**config.mk**
```make
export PLATFORM = ihp-sg13g2
export DESIGN_NAME = fifo_ptr_ctrl
export DESIGN_NICKNAME = d
export VERILOG_FILES = /design/src/rtl/fifo_ctrl_pkg.sv /design/src/rtl/fifo_ptr_cnt.sv /design/src/rtl/fifo_ptr_ctrl.sv
export SDC_FILE = /design/constraint.sdc
export NUM_CORES = 1
export LEC_CHECK = 0
export BUFFER_PORTS_ARGS = -buffer_cell sg13g2_buf_2
export CAP_MARGIN = 10
export CORE_AREA = 25 25 88 91
export CTS_CLUSTER_SIZE = 4
export DETAILED_ROUTE_END_ITERATION = 16
export DIE_AREA = 0 0 113 116
export GPL_ROUTABILITY_DRIVEN = 0
export RECOVER_POWER = 100
export SYNTH_ARGS = -nofsm -noshare
export SYNTH_HDL_FRONTEND = slang
export SYNTH_HIERARCHICAL = 1
export SYNTH_SLANG_ARGS = --single-unit
export TNS_END_PERCENT = 1
```
**constraint.sdc**
```tcl
create_clock -name clk -period 3 [get_ports clk]
set_clock_uncertainty 0.05 [all_clocks]
set_input_delay 0.3 -clock clk [delete_from_list [all_inputs] [get_ports clk]]
set_output_delay 0.3 -clock clk [all_outputs]
set_load 0.005 [all_outputs]
```
**src/rtl/fifo_ctrl_pkg.sv**
```systemverilog
// Shared definitions for the 16-entry register-file FIFO controller.
// Holds the default geometry, the pointer/count types and an elaboration helper.
package fifo_ctrl_pkg;

  localparam int unsigned AW    = 4;
  localparam int unsigned DEPTH = 16;

  // Pointers carry one extra wrap bit so full and empty can be told apart.
  typedef logic [AW:0] ptr_t;
  typedef logic [AW:0] count_t;

  // True when the entry count matches the address space exactly.
  function automatic bit depth_ok(input int unsigned aw, input int unsigned depth);
    return depth == (32'd1 << aw);
  endfunction

endpackage

```
**src/rtl/fifo_ptr_cnt.sv**
```systemverilog
// Wrap-around pointer counter for the FIFO controller.
// Ports:
//   clk - rising-edge clock
//   clr - synchronous clear, active-high, wins over inc
//   inc - advance the pointer by one (modulo 2**W)
//   q   - current pointer value
module fifo_ptr_cnt
  import fifo_ctrl_pkg::*;
#(
  parameter int unsigned W = $bits(ptr_t)
) (
  input  logic         clk,
  input  logic         clr,
  input  logic         inc,
  output logic [W-1:0] q
);

  logic [W-1:0] cnt_d, cnt_q;

  // Natural overflow gives the wrap from all-ones back to zero.
  always_comb begin
    cnt_d = cnt_q + W'(inc);
  end

  always_ff @(posedge clk) begin
    if (clr) begin
      cnt_q <= '0;
    end else begin
      cnt_q <= cnt_d;
    end
  end

  assign q = cnt_q;

endmodule

```
**src/rtl/fifo_ptr_ctrl.sv**
```systemverilog
// Pointer and flag controller for a 2**AW-entry register-file FIFO.
// Drives the write-select decoder and the read mux; the storage lives elsewhere.
// Optional almost-full/almost-empty flags are built when FIFO_CTRL_ALMOST_EN is defined.
// Ports:
//   clk, rst          - clock and synchronous active-high reset
//   push, pop         - client requests
//   dec_addr, dec_en  - decoder write address and enable (same cycle as push)
//   rd_addr           - read-mux select for the head entry
//   full, empty       - occupancy flags
//   count             - occupancy 0..DEPTH
//   ovf, udf          - one-cycle pulses for a rejected push / pop
//   almost_full/empty - optional threshold flags
module fifo_ptr_ctrl #(
  parameter int unsigned AW       = 4,
  parameter int unsigned DEPTH    = 16,
  parameter int unsigned AF_LEVEL = 14,
  parameter int unsigned AE_LEVEL = 2
) (
  input  logic          clk,
  input  logic          rst,
  input  logic          push,
  input  logic          pop,
  output logic [AW-1:0] dec_addr,
  output logic          dec_en,
  output logic [AW-1:0] rd_addr,
  output logic          full,
  output logic          empty,
  output logic [AW:0]   count,
  output logic          ovf,
  output logic          udf
`ifdef FIFO_CTRL_ALMOST_EN
  ,
  output logic          almost_full,
  output logic          almost_empty
`endif
);

  import fifo_ctrl_pkg::*;

  if (!depth_ok(AW, DEPTH)) begin : g_bad_depth
    $error("fifo_ptr_ctrl: DEPTH must equal 2**AW");
  end

  logic [AW:0] wr_ptr, rd_ptr;
  logic        push_acc, pop_acc;
  logic        ovf_q, udf_q;

  fifo_ptr_cnt #(
    .W (AW + 1)
  ) u_wr_ptr (
    .clk (clk),
    .clr (rst),
    .inc (push_acc),
    .q   (wr_ptr)
  );

  fifo_ptr_cnt #(
    .W (AW + 1)
  ) u_rd_ptr (
    .clk (clk),
    .clr (rst),
    .inc (pop_acc),
    .q   (rd_ptr)
  );

  always_comb begin
    count = wr_ptr - rd_ptr;
    empty = (wr_ptr == rd_ptr);
    full  = (wr_ptr[AW-1:0] == rd_ptr[AW-1:0]) && (wr_ptr[AW] != rd_ptr[AW]);
    // A pop in the same cycle frees the slot, so a push to a full FIFO still lands.
    push_acc = push & (~full | pop);
    // No fall-through: an empty FIFO cannot pop the entry being pushed.
    pop_acc  = pop & ~empty;
  end

  assign dec_addr = wr_ptr[AW-1:0];
  assign dec_en   = push_acc & ~rst;
  assign rd_addr  = rd_ptr[AW-1:0];

  always_ff @(posedge clk) begin
    if (rst) begin
      ovf_q <= 1'b0;
      udf_q <= 1'b0;
    end else begin
      ovf_q <= push & ~push_acc;
      udf_q <= pop & ~pop_acc;
    end
  end

  assign ovf = ovf_q;
  assign udf = udf_q;

`ifdef FIFO_CTRL_ALMOST_EN
  localparam logic [AW:0] AfLevel = (AW + 1)'(AF_LEVEL);
  localparam logic [AW:0] AeLevel = (AW + 1)'(AE_LEVEL);

  logic [AW:0] count_d;
  logic        almost_full_q, almost_empty_q;

  // Registered from next-state occupancy so these move together with full/empty.
  always_comb begin
    count_d = count + (AW + 1)'(push_acc) - (AW + 1)'(pop_acc);
  end

  always_ff @(posedge clk) begin
    if (rst) begin
      almost_full_q  <= 1'b0;
      almost_empty_q <= 1'b1;
    end else begin
      almost_full_q  <= (count_d >= AfLevel);
      almost_empty_q <= (count_d <= AeLevel);
    end
  end

  assign almost_full  = almost_full_q;
  assign almost_empty = almost_empty_q;
`endif

endmodule

```
# ---- Word level (Yosys, flattened, before mapping)
# Cells that the tools add are included.
dict set report op_classes {
  n_eq_ne 3
  bitwise_logic 11
  n_reduce_logical 1
  addsub 3
}
# op n
set ops {}
lappend ops {{5-bit by 1-bit adder with 5-bit output} 2}
lappend ops {{1-bit bitwise AND} 5}
lappend ops {{5-bit == test} 1}
lappend ops {{1-bit inverter} 5}
lappend ops {{5-bit subtractor} 1}
lappend ops {{4-bit == test} 1}
lappend ops {{1-bit logical AND} 1}
lappend ops {{1-bit != test} 1}
lappend ops {{1-bit OR} 1}
dict set report totals {
  register_bits 12
  word_cells 22
}

# ---- Longest topological paths before layout
# Gate-level depths: netlist of the first run.
dict set report logic_depth {
  depth_word 7
  depth_mapped 8
  mapped_depth_nobuf 8
}

# ---- Modules after synthesis
# The synthesis of the first run kept the hierarchy.
# mod cells_per_inst n_inst area_per_inst_um2 seq_area_each_um2
set by_module_without_submodules {}
lappend by_module_without_submodules {fifo_ptr_cnt 21 2 402.8 244.9}
lappend by_module_without_submodules {fifo_ptr_ctrl 37 1 457.2 98.0}

# ---- Worst setup path before layout of the first run
# Ideal clock, no wire load.
dict set report synth_path {
  path_type {register to register}
  startpoint {register u_wr_ptr.cnt_q[0] (netlist: u_wr_ptr/q[0])}
  endpoint {register u_rd_ptr.cnt_q[4] (netlist: u_rd_ptr/q[4])}
  stages_incl_launch_ff 9
  n_path_buf 0
  path_slack_ns 1.714
  synth_period_minus_slack_ns 1.286
  arrival_time_ns 1.114
  setup_ns 0.122
  required_time_ns 2.828
  cell_sequence {dfrbpq_1 xor2_1 inv_1 nand4_1 or2_1 and2_1 nand4_1 or3_1 a21oi_1}
}
dict set report synth_between {
  elab_chain_len 4
}
# element line
set synth_lines {}
lappend synth_lines {{from (decl)} fifo_ptr_cnt.sv:18} ;# logic [W-1:0] cnt_d, cnt_q;
lappend synth_lines {{from (signal assigned)} fifo_ptr_cnt.sv:29} ;# cnt_q <= cnt_d;
lappend synth_lines {{5-bit == test} fifo_ptr_ctrl.sv:68} ;# empty = (wr_ptr == rd_ptr);
lappend synth_lines {{1-bit inverter} fifo_ptr_ctrl.sv:73} ;# pop_acc = pop & ~empty;
lappend synth_lines {{1-bit bitwise AND} fifo_ptr_ctrl.sv:73}
lappend synth_lines {{named net pop_acc} fifo_ptr_ctrl.sv:45} ;# logic push_acc, pop_acc;
lappend synth_lines {{5-bit by 1-bit adder with 5-bit output} fifo_ptr_cnt.sv:22} ;# cnt_d = cnt_q + W'(inc);
lappend synth_lines {{to (signal assigned)} fifo_ptr_cnt.sv:29}
lappend synth_lines {{to (decl)} fifo_ptr_cnt.sv:18}
# The timed path passes the listed nets, and every way through them passes these cells.
# A chain may end at the register's enable or synchronous reset.

# ---- Final worst setup path of the first run
dict set report layout_path {
  startpoint {register u_wr_ptr.cnt_q[1] (netlist: u_wr_ptr/q[1])}
  endpoint {output dec_en}
}
dict set report layout_between {
  elab_chain_len 6
}
# element line
set layout_lines {}
lappend layout_lines {{4-bit == test} fifo_ptr_ctrl.sv:69} ;# full = (wr_ptr[AW-1:0] == rd_ptr[AW-1:0]) && (wr_ptr[AW] != rd_ptr[AW]);
lappend layout_lines {{1-bit logical AND} fifo_ptr_ctrl.sv:69}
lappend layout_lines {{1-bit inverter} fifo_ptr_ctrl.sv:71} ;# push_acc = push & (~full | pop);
lappend layout_lines {{1-bit OR} fifo_ptr_ctrl.sv:71}
lappend layout_lines {{1-bit bitwise AND} fifo_ptr_ctrl.sv:71}
lappend layout_lines {{1-bit bitwise AND} fifo_ptr_ctrl.sv:77} ;# assign dec_en = push_acc & ~rst;
lappend layout_lines {{to (decl)} fifo_ptr_ctrl.sv:24} ;# output logic dec_en,
# No other way between the ends.

==> results.sh, run 1 <==
export IMPL_status="finished clean"
export IMPL_cp_slowest_stage_delay_ns=0.25
export IMPL_cpMostUsedCell="nor2b_1"
export IMPL_min_from="pop"
export IMPL_via_per_inst=4.88
export IMPL_r2r_start="u_wr_ptr/q[0]"
export IMPL_drive_gt1_share_pct=6.19
export IMPL_cts_tree="done"
export IMPL_worstMarginPinSlew_ns=0.247
export IMPL_cts_sinks=12
export IMPL_fp_row_count=17
export IMPL_grt_first_pass_wirelength_mm=3.64
export IMPL_synth_distinct_cells=18
export IMPL_startpoint_type="flip-flop"
export IMPL_clkLatencyLatePin_ns=0.16
export IMPL_irDropWorstVdd_uv=781
export IMPL_htree_levels=1
export IMPL_dr_first_iter_drc_count=42
export IMPL_fin_crit_sh_pct=51.1
export IMPL_ant_nets=0
export IMPL_hpwl_mm=2.12
export IMPL_rr_endpoint="u_rd_ptr/q[4]"
export IMPL_rsz0062_at_grt="no"
export IMPL_cp_required_ns=2.65
export IMPL_core_area_mm2=0.00401
export IMPL_start_util_pct=31.5
export IMPL_drc=0
export IMPL_slew_headroom_pct=90.2
export IMPL_reg2reg_depth=8
export IMPL_cts_buffers=3
export IMPL_crit_end="dec_en"
export IMPL_crit_path_max_fanout=6
export IMPL_synth_seq_area_share_pct=46.6
export IMPL_clockBufferDepth=2
export IMPL_p_leak_uw=0.157
export IMPL_report_final_slew_viol_count=0
export IMPL_syn_to_final_growth_pct=19.5
export IMPL_rrSetupSlack_ns=1.53
export IMPL_hold_violations=0
export IMPL_die_area_mm2=0.0131
export IMPL_clk_pin_slew_ns=0.06
export IMPL_ys_ff_latch=12
export IMPL_clock_fmax_mhz=652
export IMPL_grt_usage_pct=2.63
export IMPL_synthCells=79
export IMPL_io_pins=22
export IMPL_cts_resized=0
export IMPL_grt_max_degree=8
export IMPL_crit_slowest_cell="dfrbpq_1"
export IMPL_nets=119
export IMPL_dr_pass1_iters=4
export IMPL_path_class="flip-flop to primary output"
export IMPL_period_minus_slack_ns=1.53
export IMPL_gr_total_overflow=0
export IMPL_vias=552
export IMPL_cts_root_buf="buf_2"
export IMPL_whs_ns=0.264
export IMPL_startpoint="u_wr_ptr/q[1]"
export IMPL_hold_class="primary input to flip-flop"
export IMPL_crit_chain="nand2b_1 -> nor2b_1 -> nand4_1 -> nor3_1 -> nor2b_1 -> buf_1"
export IMPL_setup_viol=0
export IMPL_synth_area_mm2=0.00126
export IMPL_synth_warnings=5
export IMPL_antenna_found_initial=0
export IMPL_num_fill_cells=277
export IMPL_die_y_um=116
export IMPL_antennaDiodeCount=0
export IMPL_syn_area_per_cell_um2=16.0
export IMPL_drt_total_wl_mm=2.39
export IMPL_nWellTaps=0
export IMPL_cts_hold_buffers=0
export IMPL_cts_setup_buffers=0
export IMPL_die_x_um=113
export IMPL_p_per_area_mw_per_mm2=238
export IMPL_wl_per_cell_um=21.1
export IMPL_port_buffers=21
export IMPL_final_common_cell="buf_1"
export IMPL_maxCapViolations=0
export IMPL_cp_arrival_ns=1.18
export IMPL_fanout_violations=0
export IMPL_grt_pass1_vias=566
export IMPL_layout_common_cells="buf_1 (19), dfrbpq_1 (12), tiehi (12)"
export IMPL_setup_tns_ns=0
export IMPL_endpoint_kind="primary output"
-- metal layers --
layer / GRT usage, % / wire [um] / up-vias
Metal1: - / - / 316
Metal2: 6.61 / 1230 / 227
Metal3: 4.14 / 1090 / 9
Metal4: 0 / 69 / 0
Metal5: 0 / 0 / -
-- cells in the mapped netlist, drive strengths merged --
master	n	area, um^2
a21oi	5	45.4
and2	2	18.1
dfrbpq	12	588
inv	7	38.1
nand2	2	14.5
nand2b	4	36.3
nand3	2	18.1
nand4	3	32.7
nor2	9	65.3
nor2b	7	67.1
nor3	2	32.7
o21ai	2	18.1
or2	1	9.07
or3	2	25.4
tiehi	3	21.8
xnor2	9	131
xor2	7	102
-- registers in the layout, indices dropped and copies added (netlist names) --
register	flops
u_rd_ptr/q	5
u_wr_ptr/q	5
ovf	1
udf	1
-- how the worst min path moves through the flow --
stage,end,slack (ns),depth (start not counted)
after floorplan,u_rd_ptr/q[4],0.24,2
after global placement,u_rd_ptr/q[4],0.26,2
after detailed placement,u_wr_ptr/q[4],0.27,2
after CTS,u_rd_ptr/q[0],0.25,2
after global routing,u_rd_ptr/q[0],0.24,2
final,udf,0.26,3
-- where the power goes --
part | total [uW] | switching [uW] | internal, uW
sequential | 235 | 8.35 | 227
combinational | 73.7 | 39.5 | 34.2
clock | 50.2 | 30.1 | 20.0
-- cells by family (layout without fill, tap and decap cells) --
| family | Yosys count | in the layout | synth area share [%] |
|---|---|---|---|
| AO/OA/AOI/OAI | 7 | 7 | 5.03 |
| XOR/XNOR | 16 | 16 | 18.4 |
| buffers and inverters | 7 | 32 | 3.02 |
| AND/OR/NAND/NOR | 34 | 34 | 25.3 |
| flip-flops | 12 | 12 | 46.6 |
| other | 3 | 12 | 1.72 |
-- area by class of cell --
class	count	area [um^2]	share of cell area [%]
Clock buffer	3	27.2	1.80
Inverter	7	38.1	2.52
Multi-Input combinational cell	57	604	40.0
Sequential cell	12	588	38.9
Tie cell	12	87.1	5.77
Timing Repair Buffer	22	165	10.9
-- stage by stage --
| step | setup WS [ns] | area [um^2] | total power (uW) | std cells | util [%] |
|---|---|---|---|---|---|
| floorplan | 1.71 | 1330 | 283 | 88 | - |
| global placement | 1.57 | 1530 | 321 | 110 | 38.1 |
| detailed placement | 1.53 | 1530 | 324 | 110 | 38.1 |
| CTS | 1.50 | 1550 | 374 | 113 | 38.7 |
| global route | 1.30 | 1510 | 380 | 113 | 37.6 |
| finish | 1.47 | 1510 | 359 | 113 | 37.6 |
-- critical path: cells and delay by family (launching register included) --
family	cells	cell delay, ns
flip-flops	1	0.25
AND/OR/NAND/NOR	5	0.70
buffers and inverters	1	0.08
(Power assumes the default switching activity.)
==> inputs of run 2 (changes only) <==
==> constraint.sdc (replaced) <==
create_clock -name clk -period 1.55 [get_ports clk]
set_clock_uncertainty 0.05 [all_clocks]
set_input_delay 0.155 -clock clk [delete_from_list [all_inputs] [get_ports clk]]
set_output_delay 0.155 -clock clk [all_outputs]
set_load 0.005 [all_outputs]
==> run 2 against run 1 <==
Net effect: total power increased by 95%; clock-buffer cell count unchanged; flip-flop and latch count did not move; critical path depth increased by 3; non-clock buffer count grew 2; core utilization is 0.90 points higher; worst setup slack worse by 1.3 ns; critical path type is now flip-flop to flip-flop.
==> results.sh, run 2 (same netlist as run 1, synthesis figures left out) <==
export IMPL_holdPathStages=2
export IMPL_start_util_pct=31.5
export IMPL_report_final_slew_viol_count=0
export IMPL_clockBufferDepth=2
export IMPL_io_pins=22
export IMPL_antenna_found_initial=0
export IMPL_endpoint_kind="flip-flop"
export IMPL_nWellTaps=0
export IMPL_r2r_start="u_wr_ptr/q[0]"
export IMPL_placed_area_mm2=0.00153
export IMPL_cts_buffers=3
export IMPL_clk_pin_slew_ns=0.06
export IMPL_p_per_area_mw_per_mm2=453
export IMPL_rrSetupSlack_ns=0.13
export IMPL_p_leak_uw=0.157
export IMPL_dr_pass1_iters=2
export IMPL_reg2reg_depth=9
export IMPL_hold_class="primary input to flip-flop"
export IMPL_drive_gt1_share_pct=12.2
export IMPL_htree_levels=1
export IMPL_gr_total_overflow=0
export IMPL_grt_usage_pct=2.69
export IMPL_clkLatencyLatePin_ns=0.16
export IMPL_dr_first_iter_drc_count=31
export IMPL_clock_fmax_mhz=704
export IMPL_final_cell_area_mm2=0.00155
export IMPL_grt_pass1_vias=619
export IMPL_core_area_mm2=0.00401
export IMPL_period_minus_slack_ns=1.42
export IMPL_final_common_cell="buf_1"
export IMPL_hold_violations=0
export IMPL_wl_per_cell_um=20.7
export IMPL_path_class="flip-flop to flip-flop"
export IMPL_fp_row_count=17
export IMPL_startpoint_type="flip-flop"
export IMPL_die_x_um=113
export IMPL_rr_endpoint="u_rd_ptr/q[4]"
export IMPL_die_area_mm2=0.0131
export IMPL_maxCapViolations=0
export IMPL_cp_arrival_ns=1.41
export IMPL_setup_viol=0
export IMPL_drt_total_wl_mm=2.38
export IMPL_die_y_um=116
export IMPL_via_per_inst=5.02
export IMPL_worstMarginPinSlew_ns=0.225
export IMPL_fanout_violations=0
export IMPL_layout_common_cells="buf_1 (16), dfrbpq_1 (12), tiehi (12)"
export IMPL_ant_nets=0
export IMPL_fin_crit_sh_pct=91.6
export IMPL_status="finished clean"
export IMPL_irDropWorstVdd_uv=1880
export IMPL_nets=121
export IMPL_drc=0
export IMPL_grt_max_degree=8
export IMPL_port_buffers=21
export IMPL_holdPathEnd="u_rd_ptr/q[0]"
export IMPL_setup_tns_ns=0
export IMPL_crit_path_max_fanout=7
export IMPL_cts_sinks=12
export IMPL_cts_root_buf="buf_2"
export IMPL_cp_required_ns=1.54
export IMPL_whs_ns=0.110
export IMPL_grt_first_pass_wirelength_mm=3.82
export IMPL_cts_tree="done"
export IMPL_antennaDiodeCount=0
export IMPL_slew_headroom_pct=91.0
export IMPL_syn_to_final_growth_pct=22.4
export IMPL_min_from="rst"
export IMPL_vias=577
export IMPL_rsz0062_at_grt="yes"
export IMPL_hpwl_mm=2.06
==> run 2: final cells by class <==
cell class,instances,area (um^2)
Clock buffer,3,27.2
Fill cell,269,2460
Inverter,7,38.1
Multi-Input combinational cell,57,611
Sequential cell,12,588
Tie cell,12,87.1
Timing Repair Buffer,24,194
==> run 2: report_power, final <==
group,total (uW),internal (uW),switching [uW]
registers,451,440,11.3
logic,154,73.9,80.4
clock network,95.8,38.7,57.0
==> run 2: worst max-delay path by stage <==
stage,to,cells past startpoint,startpoint,slack [ns]
after floorplan,u_rd_ptr/q[4],8,u_wr_ptr/q[0],0.26
after global placement,u_rd_ptr/q[4],8,u_wr_ptr/q[0],0.11
after detailed placement,u_rd_ptr/q[4],8,u_wr_ptr/q[0],0.07
after CTS,u_rd_ptr/q[4],8,u_wr_ptr/q[0],0.05
after global routing,count[4],7,u_rd_ptr/q[0],-0.007
final,u_rd_ptr/q[4],9,u_wr_ptr/q[0],0.13
==> run 2: what timing repair did <==
action,CTS,global route
endpoints found under the hold margin,0,0
resized for setup,0,1
setup endpoints to repair,0,5
hold buffers,0,0
setup buffers,0,1
==> run 2: worst max-delay path, stage by stage, from the launching register on <==
cell	delay, ns
dfrbpq_1	0.28
xor2_1	0.18
inv_1	0.05
nand4_1	0.08
or2_1	0.11
and2_1	0.14
nand4_1	0.11
buf_4	0.11
or3_1	0.13
a21oi_1	0.07
==> run 2: through the flow <==
stage | util (%) | power, uW | std cells | setup slack (ns)
6_report | 38.6 | 701 | 115 | 0.130
5_1_grt | 38.6 | 744 | 115 | -0.00738
4_1_cts | 38.9 | 722 | 114 | 0.0457
3_5_place_dp | 38.2 | 627 | 111 | 0.0723
3_3_place_gp | 38.2 | 625 | 111 | 0.114
2_1_floorplan | - | 548 | 88 | 0.264
==> run 2: layer usage <==
| metal | vias to the layer above | global-route usage, % | wire length (um) |
|---|---|---|---|
| Metal1 | 321 | - | - |
| Metal2 | 252 | 6.40 | 1200 |
| Metal5 | - | 0 | 0 |
| Metal3 | 4 | 4.54 | 1150 |
| Metal4 | 0 | 0 | 21 |
